**src/rtl/fft_bin_sequencer_if.sv**
```systemverilog
// Bundle of the FFT-side, RAM-side and result-side signals of the post-FFT
// bin sequencer.
//   master : the sequencer (drives RAM address/data/we, fft_ready, results)
//   slave  : the environment (FFT core, I/Q RAMs, result consumer)
// Signals:
//   fft_out_data/Iout/Qout/fft_ready          FFT sample stream
//   ram_addr/ram_we/ram_wdata_*/ram_rdata_*   shared I/Q buffer RAM port
//   pdb_ack/AC_component/DC_component/ac_bin/
//   new_comp_DV/pdb_done/overrun               result hand-off and status
interface fft_bin_sequencer_if #(
  parameter int ADDR_W = 11
);
  logic                     fft_out_data;
  logic signed [23:0]       Iout;
  logic signed [23:0]       Qout;
  logic                     fft_ready;
  logic [ADDR_W-1:0]        ram_addr;
  logic                     ram_we;
  logic [23:0]              ram_wdata_i;
  logic [23:0]              ram_wdata_q;
  logic [23:0]              ram_rdata_i;
  logic [23:0]              ram_rdata_q;
  logic                     pdb_ack;
  logic [21:0]              AC_component;
  logic [21:0]              DC_component;
  logic [ADDR_W-1:0]        ac_bin;
  logic                     new_comp_DV;
  logic                     pdb_done;
  logic                     overrun;

  modport master (
    input  fft_out_data, Iout, Qout, ram_rdata_i, ram_rdata_q, pdb_ack,
    output fft_ready, ram_addr, ram_we, ram_wdata_i, ram_wdata_q,
           AC_component, DC_component, ac_bin, new_comp_DV, pdb_done, overrun
  );

  modport slave (
    output fft_out_data, Iout, Qout, ram_rdata_i, ram_rdata_q, pdb_ack,
    input  fft_ready, ram_addr, ram_we, ram_wdata_i, ram_wdata_q,
           AC_component, DC_component, ac_bin, new_comp_DV, pdb_done, overrun
  );
endinterface

```
**src/rtl/fft_bin_sequencer.sv**
```systemverilog
// Post-FFT buffer controller. Captures one frame of N_POINTS I/Q bins into
// the shared I and Q RAMs, then reuses the same RAM port to read bins
// 0..AC_HI_BIN back, forms |I|+|Q| (saturated to 22 bits) per bin, keeps the
// bin-0 magnitude as DC and the strongest bin in AC_LO_BIN..AC_HI_BIN as AC,
// and publishes both with a one-cycle new_comp_DV pulse. The result is held
// (pdb_done) until pdb_ack.
// Ports:
//   clk      rising-edge clock
//   reset_n  synchronous reset, active HIGH despite the name
//   bus      fft_bin_sequencer_if.master (FFT stream, RAM port, results)
// ram_we/ram_addr/ram_wdata_* are combinational; all other outputs are
// registered.
module fft_bin_sequencer #(
  parameter int N_POINTS  = 2048,
  parameter int ADDR_W    = 11,
  parameter int AC_LO_BIN = 1,
  parameter int AC_HI_BIN = 1023,
  parameter int RD_LAT    = 1
) (
  input  logic                 clk,
  input  logic                 reset_n,
  fft_bin_sequencer_if.master  bus
);

  // One extra bit so the read cycle counter can run past the last address
  // while the final RD_LAT returns drain.
  localparam int CNT_W = ADDR_W + 1;

  localparam logic [ADDR_W-1:0] LAST_WR     = ADDR_W'(N_POINTS - 1);
  localparam logic [CNT_W-1:0]  LAST_ISSUE  = CNT_W'(AC_HI_BIN);
  localparam logic [CNT_W-1:0]  LAST_SAMPLE = CNT_W'(AC_HI_BIN + RD_LAT);
  localparam logic [CNT_W-1:0]  LAT         = CNT_W'(RD_LAT);
  localparam logic [CNT_W-1:0]  LO_BIN      = CNT_W'(AC_LO_BIN);
  localparam logic [CNT_W-1:0]  HI_BIN      = CNT_W'(AC_HI_BIN);
  localparam logic [ADDR_W-1:0] LO_BIN_A    = ADDR_W'(AC_LO_BIN);

  typedef enum logic [2:0] {
    IDLE,
    CAPTURE,
    READ,
    FINISH,
    HOLD
  } state_t;

  state_t              state;
  logic [ADDR_W-1:0]   wr_cnt;
  logic [CNT_W-1:0]    rd_cyc;
  logic [21:0]         max_mag;
  logic [ADDR_W-1:0]   max_bin;
  logic [21:0]         dc_mag;

  logic                fft_ready_r;
  logic [21:0]         ac_r;
  logic [21:0]         dc_r;
  logic [ADDR_W-1:0]   ac_bin_r;
  logic                dv_r;
  logic                done_r;
  logic                overrun_r;

  logic                accept;
  logic                sample_en;
  logic [CNT_W-1:0]    samp_bin;
  logic [23:0]         abs_i;
  logic [23:0]         abs_q;
  logic [24:0]         mag_sum;
  logic [21:0]         mag_sat;
  logic [ADDR_W-1:0]   addr_mux;

  always_comb begin
    accept    = bus.fft_out_data && fft_ready_r &&
                ((state == IDLE) || (state == CAPTURE));
    // rd_cyc counts READ cycles; the return for address k lands RD_LAT
    // cycles after it was issued, so the bin being sampled trails rd_cyc.
    sample_en = (state == READ) && (rd_cyc >= LAT);
    samp_bin  = rd_cyc - LAT;

    abs_i   = bus.ram_rdata_i[23] ? (~bus.ram_rdata_i + 24'd1) : bus.ram_rdata_i;
    abs_q   = bus.ram_rdata_q[23] ? (~bus.ram_rdata_q + 24'd1) : bus.ram_rdata_q;
    mag_sum = {1'b0, abs_i} + {1'b0, abs_q};
    mag_sat = (|mag_sum[24:22]) ? '1 : mag_sum[21:0];

    addr_mux = wr_cnt;
    if (state == READ) begin
      addr_mux = (rd_cyc <= LAST_ISSUE) ? rd_cyc[ADDR_W-1:0] : LAST_ISSUE[ADDR_W-1:0];
    end
  end

  assign bus.ram_we       = accept;
  assign bus.ram_addr     = addr_mux;
  assign bus.ram_wdata_i  = bus.Iout;
  assign bus.ram_wdata_q  = bus.Qout;

  assign bus.fft_ready    = fft_ready_r;
  assign bus.AC_component = ac_r;
  assign bus.DC_component = dc_r;
  assign bus.ac_bin       = ac_bin_r;
  assign bus.new_comp_DV  = dv_r;
  assign bus.pdb_done     = done_r;
  assign bus.overrun      = overrun_r;

  always_ff @(posedge clk) begin
    if (reset_n) begin
      state       <= IDLE;
      wr_cnt      <= '0;
      rd_cyc      <= '0;
      max_mag     <= '0;
      max_bin     <= LO_BIN_A;
      dc_mag      <= '0;
      fft_ready_r <= 1'b1;
      ac_r        <= '0;
      dc_r        <= '0;
      ac_bin_r    <= '0;
      dv_r        <= 1'b0;
      done_r      <= 1'b0;
      overrun_r   <= 1'b0;
    end else begin
      dv_r <= 1'b0;
      if (bus.fft_out_data && !fft_ready_r) begin
        overrun_r <= 1'b1;
      end

      case (state)
        IDLE, CAPTURE: begin
          if (accept) begin
            wr_cnt <= wr_cnt + 1'b1;
            state  <= CAPTURE;
            if (wr_cnt == LAST_WR) begin
              // Frame complete: arm the read-back scan with fresh extrema.
              state       <= READ;
              fft_ready_r <= 1'b0;
              wr_cnt      <= '0;
              rd_cyc      <= '0;
              max_mag     <= '0;
              max_bin     <= LO_BIN_A;
              dc_mag      <= '0;
            end
          end
        end

        READ: begin
          rd_cyc <= rd_cyc + 1'b1;
          if (sample_en) begin
            if (samp_bin == '0) begin
              dc_mag <= mag_sat;
            end
            // Strict compare: on ties the earlier (lower) bin is kept.
            if ((samp_bin >= LO_BIN) && (samp_bin <= HI_BIN) && (mag_sat > max_mag)) begin
              max_mag <= mag_sat;
              max_bin <= samp_bin[ADDR_W-1:0];
            end
          end
          if (rd_cyc == LAST_SAMPLE) begin
            state <= FINISH;
          end
        end

        FINISH: begin
          ac_r     <= max_mag;
          dc_r     <= dc_mag;
          ac_bin_r <= max_bin;
          dv_r     <= 1'b1;
          done_r   <= 1'b1;
          state    <= HOLD;
        end

        HOLD: begin
          if (bus.pdb_ack) begin
            done_r      <= 1'b0;
            fft_ready_r <= 1'b1;
            state       <= IDLE;
          end
        end

        default: state <= IDLE;
      endcase
    end
  end

endmodule
```
**src/flat_wrapper.sv**
```systemverilog
// flat-port wrapper written by rule: the top's interface ports become plain ports
module fft_bin_sequencer_flat 
#(
  parameter int N_POINTS  = 2048,
  parameter int ADDR_W    = 11,
  parameter int AC_LO_BIN = 1,
  parameter int AC_HI_BIN = 1023,
  parameter int RD_LAT    = 1
)
  (clk, reset_n, bus_fft_out_data, bus_Iout, bus_Qout, bus_ram_rdata_i, bus_ram_rdata_q, bus_pdb_ack, bus_fft_ready, bus_ram_addr, bus_ram_we, bus_ram_wdata_i, bus_ram_wdata_q, bus_AC_component, bus_DC_component, bus_ac_bin, bus_new_comp_DV, bus_pdb_done, bus_overrun);
  fft_bin_sequencer_if #(.ADDR_W(ADDR_W)) bus_i ();
  input  logic clk;
  input  logic reset_n;
  input wire logic [$bits(bus_i.fft_out_data)-1:0] bus_fft_out_data;
  input wire logic [$bits(bus_i.Iout)-1:0] bus_Iout;
  input wire logic [$bits(bus_i.Qout)-1:0] bus_Qout;
  input wire logic [$bits(bus_i.ram_rdata_i)-1:0] bus_ram_rdata_i;
  input wire logic [$bits(bus_i.ram_rdata_q)-1:0] bus_ram_rdata_q;
  input wire logic [$bits(bus_i.pdb_ack)-1:0] bus_pdb_ack;
  output wire logic [$bits(bus_i.fft_ready)-1:0] bus_fft_ready;
  output wire logic [$bits(bus_i.ram_addr)-1:0] bus_ram_addr;
  output wire logic [$bits(bus_i.ram_we)-1:0] bus_ram_we;
  output wire logic [$bits(bus_i.ram_wdata_i)-1:0] bus_ram_wdata_i;
  output wire logic [$bits(bus_i.ram_wdata_q)-1:0] bus_ram_wdata_q;
  output wire logic [$bits(bus_i.AC_component)-1:0] bus_AC_component;
  output wire logic [$bits(bus_i.DC_component)-1:0] bus_DC_component;
  output wire logic [$bits(bus_i.ac_bin)-1:0] bus_ac_bin;
  output wire logic [$bits(bus_i.new_comp_DV)-1:0] bus_new_comp_DV;
  output wire logic [$bits(bus_i.pdb_done)-1:0] bus_pdb_done;
  output wire logic [$bits(bus_i.overrun)-1:0] bus_overrun;
  assign bus_i.fft_out_data = bus_fft_out_data;
  assign bus_i.Iout = bus_Iout;
  assign bus_i.Qout = bus_Qout;
  assign bus_i.ram_rdata_i = bus_ram_rdata_i;
  assign bus_i.ram_rdata_q = bus_ram_rdata_q;
  assign bus_i.pdb_ack = bus_pdb_ack;
  assign bus_fft_ready = bus_i.fft_ready;
  assign bus_ram_addr = bus_i.ram_addr;
  assign bus_ram_we = bus_i.ram_we;
  assign bus_ram_wdata_i = bus_i.ram_wdata_i;
  assign bus_ram_wdata_q = bus_i.ram_wdata_q;
  assign bus_AC_component = bus_i.AC_component;
  assign bus_DC_component = bus_i.DC_component;
  assign bus_ac_bin = bus_i.ac_bin;
  assign bus_new_comp_DV = bus_i.new_comp_DV;
  assign bus_pdb_done = bus_i.pdb_done;
  assign bus_overrun = bus_i.overrun;
  fft_bin_sequencer #(.N_POINTS(N_POINTS), .ADDR_W(ADDR_W), .AC_LO_BIN(AC_LO_BIN), .AC_HI_BIN(AC_HI_BIN), .RD_LAT(RD_LAT)) u_core (.clk(clk), .reset_n(reset_n), .bus(bus_i));
endmodule
```
**config.mk**
```make
export PLATFORM = asap7
export DESIGN_NAME = fft_bin_sequencer_flat
export DESIGN_NICKNAME = d
export VERILOG_FILES = /design/src/rtl/fft_bin_sequencer_if.sv /design/src/rtl/fft_bin_sequencer.sv /design/src/flat_wrapper.sv
export SDC_FILE = /design/constraint.sdc
export NUM_CORES = 1
export LEC_CHECK = 0
export BUFFER_PORTS_ARGS = -buffer_cell BUFx4_ASAP7_75t_R
export CAP_MARGIN = 0
export CORE_ASPECT_RATIO = 1.5
export CORE_MARGIN = 0.5
export CORE_UTILIZATION = 52
export CORNER = TC
export DETAILED_ROUTE_END_ITERATION = 16
export GPL_ROUTABILITY_DRIVEN = 0
export PLACE_DENSITY = 0.87
export SYNTH_ARGS = -nofsm -noshare
export SYNTH_HDL_FRONTEND = slang
export SYNTH_SLANG_ARGS = --single-unit
```
**constraint.sdc**
```tcl
# times in ps, capacitances in fF
create_clock -name clk -period 790 [get_ports clk]
set_clock_uncertainty 15 [all_clocks]
set_input_delay 39.5 -clock clk [delete_from_list [all_inputs] [get_ports clk]]
set_output_delay 39.5 -clock clk [all_outputs]
set_load 1 [all_outputs]
```
==> results summary, run 1 <==
For this configuration, the core starts out at a cell density of 0.524. The diode insertion count for antenna repair is 0. Compared with the post-synthesis result, the final layout area differs by 12.7%. The area share of the largest cell type after synthesis came out at 0.257. In this run the cell area measured after placement is 170 sq um.

After global routing the overflow that remains totals 0. The final hold slack came out at 1.20 ps. The post-synthesis cell count is 1303.

For the worst setup path, the data arrival time is 794 ps. The routed design has 2960 um of wire. In the routed layout, each cell is associated on average with a via count of 7.48. The number of H-tree levels is 4. The relative slew slack came out at 0.329. The max-capacitance violation count came out at 0.

Static timing analysis puts the maximum clock frequency at 1340 MHz. Setup repair after global routing left no endpoint under its margin. The die outline height is 22.4 um. The post-route total power is 0.734 mW. By instance count, the leading cell after synthesis is DFFHQNx1_ASAP7_75t_R. The power per cell area came out at 4100 mW/mm^2.

For this run, the number of Yosys warnings is 1. The number of ports placed on the die boundary is 219. The violation count after the first detailed-route iteration came out at 302. The final layout net count came out at 1463. The number of nets still failing antenna checks after routing is 0. In the synthesized netlist the dominant register cell turns out to be DFFHQNx1_ASAP7_75t_R. The total negative slack is 0 ps.

The worst-skew pair later-pin latency is 81 ps. The worst slack after detailed placement is -18.1 ps. The number of global-route vias before repair is 10.4k. The final core utilization came out at 0.590.

After clock tree synthesis, the clock-pin slew on the worst setup and hold paths is 12 ps. The final number of hold-violating endpoints came out at 0. The standby leakage power came out at 176 nW. The full die area is 342 sq um. The number of buffers created by CTS came out at 17. After synthesis the netlist holds a flip-flop and latch count of 140. The number of rows in the core area came out at 79. The max-slew violation count came out at 0. After synthesis the cells add up to 159 sq um.

The estimated wirelength of the detail-placed design is 2340 um. The slack of the critical path came out at 45.6 ps. After detailed routing, the average wire length per cell comes to 1.93 um.

The number of inserted filler cells in the final layout came out at 1445. The largest vdd supply drop is 2.21 mV. The worst endpoint required time came out at 840 ps. The critical path in this run is classified as input pin to flip-flop. The region available for standard cell placement spans 303 sq um. The maximum number of pins on one net before global-route repair came out at 73. The min-delay analysis places its worst path in the category input pin to flip-flop. The area of combinational cells with multiple inputs came out at 103 sq um. The tree is rooted in a BUFx8_ASAP7_75t_R.

The fraction of the yosys area taken by sequential cells is 0.257. The number of search-and-repair iterations in the first detailed-routing pass came out at 4. The share of synthesized flip-flops with an asynchronous set or reset is 0.

Counting every sink on the clock net gives 140. The synthesized design spends more area on one cell type than any other, namely DFFHQNx1_ASAP7_75t_R. Ranked by total cell area, the synthesized netlist is headed by DFFHQNx1_ASAP7_75t_R 26%, XNOR2x2_ASAP7_75t_R 7.2%, OA211x2_ASAP7_75t_R 6.5%.

The final instance area came out at 179 sq um. The number of setup violations in the final report is 0. The share of the clock period used by the worst path after layout came out at 0.942. The top fanout value on the critical path came out at 65.

Across every metal layer, demand over resource in global routing totals 0.104. The placed cell count is 1498. The buffer depth of the longest clock path is 2. The CTS tree is built. The critical path startpoint category is an input pin. The transition at the pin with the smallest max-transition slack is 215 ps. The number of gates given a new drive strength after cts came out at 0. The via total after detailed routing came out at 11.5k. By count the netlist is led by 140 x DFFHQNx1_ASAP7_75t_R, 119 x INVx1_ASAP7_75t_R, 108 x BUFx2_ASAP7_75t_R.

The number of library cell types mapped by synthesis came out at 42. The flow ran to the end, and the final reports show no timing, DRC or antenna violations. The die is 15.3 um wide. The DRC violation count after routing came out at 0. The number of nets in the synthesized netlist is 1404. For the finished layout, the period the worst path requires is 744 ps. The proportion of layout cells with a drive suffix above 1 is 0.436. STA classifies the critical path endpoint as a flip-flop. The port buffer count is 122. The synthesized area divided by synthesized cell count came out at 0.122 sq um.

The first-pass GRT wire length came out at 4750 um. The register area is 40.8 sq um. The count of non-filler cells in the finished layout is 1533.
## layout by cell type, fill, tap and decap left out, types with 5 or more instances in the layout
cell type,n
AND2x2_ASAP7_75t_R,53
AND3x1_ASAP7_75t_R,82
AND4x1_ASAP7_75t_R,12
AND5x1_ASAP7_75t_R,8
AO21x1_ASAP7_75t_R,39
AO221x1_ASAP7_75t_R,5
AO22x1_ASAP7_75t_R,8
AO31x2_ASAP7_75t_R,5
AO32x1_ASAP7_75t_R,9
AOI211x1_ASAP7_75t_R,8
AOI21x1_ASAP7_75t_R,23
AOI221x1_ASAP7_75t_R,5
BUFx16f_ASAP7_75t_R,16
BUFx24_ASAP7_75t_R,5
BUFx3_ASAP7_75t_R,37
BUFx4_ASAP7_75t_R,122
DFFHQNx1_ASAP7_75t_R,140
INVx1_ASAP7_75t_R,118
INVx3_ASAP7_75t_R,5
MAJx2_ASAP7_75t_R,21
NAND2x1_ASAP7_75t_R,106
NOR2x1_ASAP7_75t_R,77
NOR3x1_ASAP7_75t_R,7
OA211x2_ASAP7_75t_R,88
OA21x2_ASAP7_75t_R,60
OA31x2_ASAP7_75t_R,26
OAI21x1_ASAP7_75t_R,18
OR2x2_ASAP7_75t_R,37
OR3x1_ASAP7_75t_R,57
OR4x1_ASAP7_75t_R,27
OR5x1_ASAP7_75t_R,13
XNOR2x2_ASAP7_75t_R,71
XOR2x2_ASAP7_75t_R,28
## what timing repair did
item | 4_1_cts | 5_1_grt
endpoints found under the setup margin | 0 | 0
hold endpoints to repair | 7 | 0
hold buffers | 3 | 0
setup buffers | 0 | 0
## worst max-delay path: stages
cell and delay [ps]:
BUFx4_ASAP7_75t_R 23, OR4x1_ASAP7_75t_R 59, BUFx6f_ASAP7_75t_R 32, OA31x2_ASAP7_75t_R 25, XNOR2x2_ASAP7_75t_R 34, XNOR2x2_ASAP7_75t_R 43, OR4x1_ASAP7_75t_R 39, OA211x2_ASAP7_75t_R 35
BUFx3_ASAP7_75t_R 22, OA21x2_ASAP7_75t_R 27, OAI21x1_ASAP7_75t_R 18, XNOR2x2_ASAP7_75t_R 38, OR3x2_ASAP7_75t_R 41, XOR2x2_ASAP7_75t_R 36, OA211x2_ASAP7_75t_R 29, AND5x1_ASAP7_75t_R 49
AO31x2_ASAP7_75t_R 26, AOI221x1_ASAP7_75t_R 27, BUFx24_ASAP7_75t_R 56, OA211x2_ASAP7_75t_R 53, OA21x2_ASAP7_75t_R 26
## final cells by class
cell class                 instances  area share
clock buffer                      25      0.0440
clock inverter                     7     0.00351
inverter                         119      0.0293
multi-input combinational        917       0.574
sequential                       140       0.228
tap                              158      0.0258
timing repair buffer             167      0.0947
## final timing paths
path	start	end	slack, ps	depth (start not counted)
worst min-delay path	reset_n	u_core.max_bin[10]	1	4
worst min register to register	u_core.max_bin[10]	u_core.max_bin[10]	50	2
worst max-delay path	bus_ram_rdata_q[2]	u_core.max_bin[2]	46	21
worst max register to register	u_core.rd_cyc[1]	u_core.max_bin[2]	276	11
## registers in the layout, summed over array words and instances, names as in the netlist, 11 cells and up
signal,cells
u_core.rd_cyc,12
u_core.bus.AC_component,22
u_core.wr_cnt,11
u_core.max_mag,22
u_core.bus.ac_bin,11
u_core.max_bin,11
u_core.bus.DC_component,22
u_core.dc_mag,22
## routing by layer
metal	part of all wire	track usage	routed length [um]	vias up
M4	0.065	0.0213	192	151
M7	0	0	0	-
M2	0.36	0.217	1050	6168
M6	0.0014	0.00190	4	0
M1	-	-	-	4606
M3	0.54	0.232	1610	524
M5	0.034	0.0309	101	14
## power by group
group	switching, mW	internal [mW]	total, mW	leakage (nW)
logic	0.100	0.101	0.202	132
clock network	0.100	0.219	0.319	13.3
registers	0.000725	0.212	0.213	30.6
## logic make-up (layout without fill, tap and decap cells)
logic type               Yosys count  in the layout  share of synthesized area
adder cells (fa/ha/maj)           22             22                     0.0187
buffers and inverters            246            318                     0.0953
XOR/XNOR                         103            103                      0.105
AO/OA/AOI/OAI                    309            309                      0.246
AND/OR/NAND/NOR                  483            483                      0.279
flip-flops                       140            140                      0.257
Note: power is estimated with default switching activity, not from simulation.
==> run 2: changes to the inputs <==
--- a/config.mk
+++ b/config.mk
@@ -7,13 +7,14 @@
 export LEC_CHECK = 0
 export BUFFER_PORTS_ARGS = -buffer_cell BUFx4_ASAP7_75t_R
 export CAP_MARGIN = 0
-export CORE_ASPECT_RATIO = 1.5
 export CORE_MARGIN = 0.5
 export CORE_UTILIZATION = 52
 export CORNER = TC
 export DETAILED_ROUTE_END_ITERATION = 16
 export GPL_ROUTABILITY_DRIVEN = 0
+export HOLD_SLACK_MARGIN = 12.0
 export PLACE_DENSITY = 0.87
+export SKIP_LAST_GASP = 1
 export SYNTH_ARGS = -nofsm -noshare
 export SYNTH_HDL_FRONTEND = slang
 export SYNTH_SLANG_ARGS = --single-unit
==> results summary, run 2 (synthesized netlist as in run 1, its figures left out) <==
The flow ran to the end, and the final reports show no timing, DRC or antenna violations. The post-route total power is 0.643 mW. Setup repair after global routing left no endpoint under its margin.

In this run the worst path has a maximum fanout of 27. By instance count, the cell type seen most on the critical path is OR4x1_ASAP7_75t_R. The worst hold path belongs to the class input pin to flip-flop. The overall routed net length came out at 2950 um. For the worst flop-to-flop path, the logic depth is 9.

At the worst endpoint, the required time is 846 ps. The number of H-tree levels came out at 4. The maximum number of pins on one net before global-route repair is 126. The final layout net count came out at 1460. The first-pass GRT wire length came out at 4780 um. After detailed routing, the number of remaining DRC violations is 0. In this run the critical register-to-register path is launched from u_core.wr_cnt[5]. The number of rows in the core area came out at 64. The worst hold path stage count is 4. The total negative slack is 0 ps.

In this run the deepest clock path goes through 2 buffers. Setup violations remaining at the end of the flow were counted as 0. At the pin with the least slew margin, the transition time is 288 ps. The port buffer count came out at 122. Using the TritonRoute via totals, the vias-per-cell ratio works out to 7.77.

The cell family contributing the most delay on the critical path is simple AND/OR/NAND/NOR gates. The worst reg-to-reg setup slack is 299 ps. The worst register-to-register path ends at u_core.dc_mag[7].

The type of the worst setup path is input pin to flip-flop. The estimated wirelength of the detail-placed design is 2240 um. The growth of design area from synthesis to finish came out at 10.6%.

The post-detailed-placement cell area is 168 sq um. The number of global-route vias before repair is 10.3k. The full die area came out at 341 sq um. The slowest stage of the critical path is the OR4x1_ASAP7_75t_R cell.

The leftover overflow at the end of global routing is 0. The terminating pin of the worst hold path is u_core.bus.fft_ready. Across the run, the number of max-cap violations was 0.

The clock tree root driver cell is BUFx4_ASAP7_75t_R. The wire length per cell after detailed routing came out at 1.96 um. The overall track demand over capacity in global routing is 0.103. Leaving out fill and tap cells, the most frequent cells in the layout are 140 x DFFHQNx1_ASAP7_75t_R, 123 x BUFx4_ASAP7_75t_R, 118 x INVx1_ASAP7_75t_R.

The arrival time of data at the critical path endpoint is 768 ps. The max-slew violation count came out at 0. The diode insertion count for antenna repair came out at 0. The power per cell area came out at 3670 mW/mm^2.

The worst path in the final design needs a cycle of 711 ps, including I/O delays and setup. For this configuration, the core starts out at a cell density of 0.528. The largest vdd supply drop came out at 1.62 mV. The number of buffers created by CTS came out at 17.

The startpoint identified for the worst hold timing path is bus_pdb_ack. The floorplan die width is 18.5 um. The library cell used most frequently in the layout, excluding fill and tap cells, is DFFHQNx1_ASAP7_75t_R. The standby leakage power is 170 nW.

The number of ports placed on the die boundary came out at 219. TritonCTS built the clock tree. The number of search-and-repair iterations in the first detailed-routing pass is 4. The final instance area came out at 175 sq um. The relative slew slack is 0.0990. The final number of hold-violating endpoints came out at 0. The total area inside the core boundary comes to 300 sq um. For this run, the top clock speed supported by timing is 1410 MHz.

The count of buffering cells on the critical path with inverters included came out at 5. The post-CTS setup buffer count is 0. The share of the clock period used by the worst path after layout came out at 0.900. Clock tree synthesis found a total of 140 sinks.

In this design, the stage delay of the slowest critical-path cell is 50 ps. The die is 18.5 um tall. The number of nets still failing antenna checks after routing came out at 0. After the first detailed-routing iteration, the DRC count stood at 295. The worst setup path is launched from an input pin. The clock-pin slew on the worst setup and hold paths came out at 17 ps. Traced cell by cell, the critical path runs through BUFx4 -> OR4x1 -> OR4x1 -> BUFx3 -> OA31x2 -> XNOR2x2 -> XNOR2x2 -> AND4x1 -> AND4x1 -> AOI211x1 -> XNOR2x1 -> BUFx6f -> OR5x1 -> OA211x2 -> OR4x1 -> INVx1 -> AO31x2 -> AOI221x1 -> BUFx6f -> OA211x2 -> OA21x2. The via total after detailed routing is 11.7k. The kind of capture point of the worst setup path is a flip-flop. The worst-skew pair later-pin latency came out at 84 ps. The proportion of layout cells with a drive suffix above 1 came out at 0.434.
run 2: changes by cell type in the layout (fill, tap and decap cells not counted):
cell / change
BUFx16f_ASAP7_75t_R: -16
BUFx8_ASAP7_75t_R: -1
CKINVDCx6p67_ASAP7_75t_R: +1
INVx5_ASAP7_75t_R: +1
BUFx4f_ASAP7_75t_R: +1
BUFx3_ASAP7_75t_R: -10
BUFx2_ASAP7_75t_R: +5
BUFx4_ASAP7_75t_R: +1
BUFx24_ASAP7_75t_R: -2
CKINVDCx5p33_ASAP7_75t_R: +2
BUFx6f_ASAP7_75t_R: +3
BUFx10_ASAP7_75t_R: +12
run 2: stage by stage:
step	setup WS [ps]	utilization	hold slack, ps	instances
2_1_floorplan	4.43	-	46.2	1303
3_3_place_gp	14.5	0.560	49.8	1460
3_5_place_dp	8.96	0.560	52.1	1460
4_1_cts	87.8	0.584	15.7	1500
5_1_grt	65.7	0.584	13.0	1500
6_report	78.8	0.584	17.3	1500
run 2: how the worst max path moves through the flow:
stage	cells past startpoint	start	end	slack, ps
finish	21	bus_ram_rdata_i[3]	u_core.max_bin[2]	79
detailed placement	21	bus_ram_rdata_i[3]	u_core.max_bin[2]	9
global route	21	bus_ram_rdata_i[3]	u_core.max_bin[2]	66
CTS	21	bus_ram_rdata_i[3]	u_core.max_bin[3]	88
global placement	21	bus_ram_rdata_i[3]	u_core.max_bin[3]	15
floorplan	24	bus_ram_rdata_q[23]	u_core.max_mag[17]	4
run 2: worst reg2reg max path, stage delays in order (launching register included):
cell and delay (ps):
DFFHQNx1_ASAP7_75t_R 70, OR4x1_ASAP7_75t_R 44, OR5x1_ASAP7_75t_R 50, NOR2x1_ASAP7_75t_R 23, AND4x1_ASAP7_75t_R 33, AO21x1_ASAP7_75t_R 19, NAND2x1_ASAP7_75t_R 30, AO221x2_ASAP7_75t_R 114
NAND2x1_ASAP7_75t_R 49, AND3x1_ASAP7_75t_R 30
run 2: layout make-up:
type	count	area [sq um]
well taps	128	3.73
multi-input cells	917	103
clock inverters	11	1.72
flip-flops and latches	140	40.8
inverters	119	5.23
clock buffers	21	4.80
fillers	1396	125
repair buffers	164	16.4
run 2: timing repair:
action	in CTS	in global routing
hold buffers	8	0
setup endpoints to repair	0	0
gates resized for setup	0	0
hold endpoints to repair	12	0
run 2: report_power, final:
part | leakage, nW | switching, mW | total [mW] | internal, mW
Clock | 8.65 | 0.0948 | 0.231 | 0.137
Combinational | 131 | 0.0996 | 0.200 | 0.101
Sequential | 30.6 | 0.000748 | 0.212 | 0.211
Total | 170 | 0.195 | 0.643 | 0.448
run 2: per-layer routing:
layer | wire length, um | share of wire | vias up | global-route usage
M5 | 56 | 0.019 | 26 | 0.0175
M2 | 1240 | 0.42 | 6225 | 0.267
M3 | 1390 | 0.47 | 689 | 0.199
M4 | 258 | 0.088 | 116 | 0.0160
M6 | 3 | 0.0010 | 0 | 0.00305
M1 | - | - | 4596 | -
M7 | 0 | 0 | - | 0
==> run 3: changes to the inputs <==
--- a/config.mk
+++ b/config.mk
@@ -7,13 +7,13 @@
 export LEC_CHECK = 0
 export BUFFER_PORTS_ARGS = -buffer_cell BUFx4_ASAP7_75t_R
 export CAP_MARGIN = 0
-export CORE_MARGIN = 0.5
-export CORE_UTILIZATION = 52
+export CORE_MARGIN = 1.2
+export CORE_UTILIZATION = 58
 export CORNER = TC
 export DETAILED_ROUTE_END_ITERATION = 16
 export GPL_ROUTABILITY_DRIVEN = 0
 export HOLD_SLACK_MARGIN = 12.0
-export PLACE_DENSITY = 0.87
+export PLACE_DENSITY = 0.91
 export SKIP_LAST_GASP = 1
 export SYNTH_ARGS = -nofsm -noshare
 export SYNTH_HDL_FRONTEND = slang
==> constraint.sdc (replaced) <==
# times in ps, capacitances in fF
create_clock -name clk -period 770 [get_ports clk]
set_clock_uncertainty 15 [all_clocks]
set_input_delay 38.5 -clock clk [delete_from_list [all_inputs] [get_ports clk]]
set_output_delay 38.5 -clock clk [all_outputs]
set_load 1 [all_outputs]
==> results summary, run 3 (synthesized netlist as in run 1, its figures left out) <==
The flow ran to the end, and the final reports show no timing, DRC or antenna violations. The worst hold path belongs to the class input pin to flip-flop. The first routing iteration left 345 violations.

The number of rows in the core area came out at 60. The worst reg-to-reg setup slack is 278 ps. The post-detailed-placement cell area is 173 sq um. The initial standard-cell utilization of the core came out at 0.594. The via total after detailed routing came out at 11.9k. The routed length on M3 came out at 1540 um.

The final critical path time including I/O delays and setup came out at 707 ps. The post-route total power came out at 0.692 mW. The cell repeated most along the worst path is OA211x2_ASAP7_75t_R. Headroom to the max-slew limit came out at 0.136. The wire length per cell after detailed routing came out at 2.00 um. Measured along the x axis, the die boundary spans 18.9 um. Clock-pin slew was measured on the worst setup and hold paths at 16 ps.

Derived from the worst setup path, the maximum achievable clock frequency is 1410 MHz. The clock tree root driver cell is BUFx4_ASAP7_75t_R. The transition at the pin with the smallest max-transition slack came out at 277 ps. The final number of hold-violating endpoints is 0. The max-slew violation count is 0. The power per cell area came out at 3850 mW/mm^2. The max-capacitance violation count came out at 0. The signal on the critical path passes through BUFx4 -> OR4x1 -> BUFx3 -> OA211x2 -> OR5x1 -> MAJx2 -> OR3x1 -> OA211x2 -> BUFx3 -> OA21x2 -> OAI21x1 -> XNOR2x2 -> OR3x2 -> XOR2x2 -> OA211x2 -> AND5x1 -> AO31x2 -> AOI221x1 -> BUFx6f -> OA211x2 -> OA21x2. The number of ports placed on the die boundary came out at 219.

The most common library cell in the layout ignoring fill and taps is DFFHQNx1_ASAP7_75t_R. Of the cells placed in the final design, the portion with a size suffix greater than 1 is 0.454. The number of buffers created by CTS came out at 17. The type of the worst setup path is input pin to flip-flop. The final core utilization is 0.673.

The H-tree generated during clock tree synthesis spans 4 levels. Once layout is complete, the cells apart from fillers number 1542. The clock sink count is 140. The worst setup path is captured at a flip-flop.

The highest metal layer carrying signal wires in the routed design is M6. The maximum number of pins on one net before global-route repair came out at 126. The number of setup violations in the final report came out at 0. The worst slack after detailed placement came out at -9.07 ps. TritonCTS built the clock tree. The startpoint of the tightest hold check path is bus_pdb_ack.

The standby leakage power came out at 177 nW. The path with the worst hold slack has its endpoint at u_core.bus.fft_ready. After legalization and detailed placement, the total HPWL measured 2380 um. The worst setup path is launched from an input pin. Compared with the post-synthesis result, the final layout area differs by 13.2%. The arrival time of data at the critical path endpoint is 764 ps. The first detailed-routing pass took 4 iterations. The leftover overflow at the end of global routing is 0.

After routing the design area is 180 sq um. The routed length on M4 came out at 294 um. The full die area is 359 sq um. The first global-routing pass estimated 4980 um of wire. Leaving out fill and tap cells, the most frequent cells in the layout are 140 x DFFHQNx1_ASAP7_75t_R, 123 x BUFx4_ASAP7_75t_R, 118 x INVx1_ASAP7_75t_R. The worst hold path stage count is 4. In this run the critical register-to-register path is captured at u_core.dc_mag[10]. The worst path meets setup with 63.1 ps of slack. The number of global-route vias before repair was 10.6k. Setup total negative slack on the finished layout was measured at 0 ps. The overall track demand over capacity in global routing is 0.100.

The die outline height came out at 18.9 um. The worst-skew pair later-pin latency is 85 ps. The worst flop-to-flop path startpoint is u_core.wr_cnt[6].

The final layout net count came out at 1511. The stage delay of the slowest cell on the critical path came out at 55 ps. The final hold slack is 14.6 ps. The buffer depth of the longest clock path came out at 2. The overall routed net length is 3080 um.

In this run the worst path has a maximum fanout of 23. At the worst endpoint, the required time is 827 ps. The largest vdd supply drop is 3.12 mV.

The detail-routed via count per cell came out at 7.69. The slowest library cell on the worst path is OR5x1_ASAP7_75t_R. The number of antenna diodes in the final layout is 0.

The DRC violation count after routing came out at 0. The port buffer count came out at 122. Setup repair after global routing left no endpoint under its margin.

Buffers added to address setup during post-CTS repair amount to 0. The cell depth of the worst flop-to-flop path came out at 9. The detail route stage leaves a number of antenna-violating nets equal to 0. The share of the clock period used by the worst path after layout came out at 0.918. The area of the placeable core came out at 267 sq um.

The post-route M2 wirelength is 1190 um. After detailed placement, the design holds a cell count of 1503.
-- run 3: changes by cell type in the layout (fill, tap and decap cells not counted), sizes merged --
cell / change
INV: -2
BUF: +54
CKINVDC: -2
-- run 3: power by group --
part           total [mW]  leakage, nW  internal, mW  switching [mW]
clock network       0.250         9.24         0.156          0.0933
registers           0.217         30.6         0.216        0.000761
logic               0.225          137         0.119           0.106
total               0.692          177         0.491           0.200
-- run 3: what timing repair did --
item	4_1_cts	5_1_grt
gates resized for setup	0	0
endpoints found under the setup margin	0	0
hold endpoints to repair	13	0
hold buffers	8	0
-- run 3: how the worst max path moves through the flow --
stage / from / end / cells after the start / slack (ps)
2_1_floorplan: bus_ram_rdata_q[23] / u_core.max_mag[17] / 24 / 0.6
3_3_place_gp: bus_ram_rdata_i[2] / u_core.max_bin[3] / 21 / -0.6
3_5_place_dp: bus_ram_rdata_i[2] / u_core.max_bin[3] / 21 / -9
4_1_cts: bus_ram_rdata_i[2] / u_core.max_bin[3] / 21 / 70
5_1_grt: bus_ram_rdata_i[2] / u_core.max_bin[3] / 21 / 55
6_report: bus_ram_rdata_i[2] / u_core.max_bin[3] / 21 / 63
-- run 3: area by class of cell --
class                      count  area [sq um]
inverter                     119          5.23
tap                          120          3.50
fill                        1196          87.2
clock inverter                 7         0.889
timing repair buffer         215          20.9
sequential                   140          40.8
multi-input combinational    917           103
clock buffer                  24          5.50
-- run 3: worst max-delay path: cells and delay by family --
family,cells,cell delay (ps)
AOI/OAI and AO/OA,9,277
buffers and inverters,4,122
xor gates and xnor gates,2,71
and+or+nand+nor,5,214
adders and majority gates,1,33
-- run 3: layer usage --
metal	GRT usage	vias up
M7	0	-
M6	0.00204	0
M5	0.0168	22
M4	0.0256	133
M3	0.205	642
M2	0.237	6365
M1	-	4698
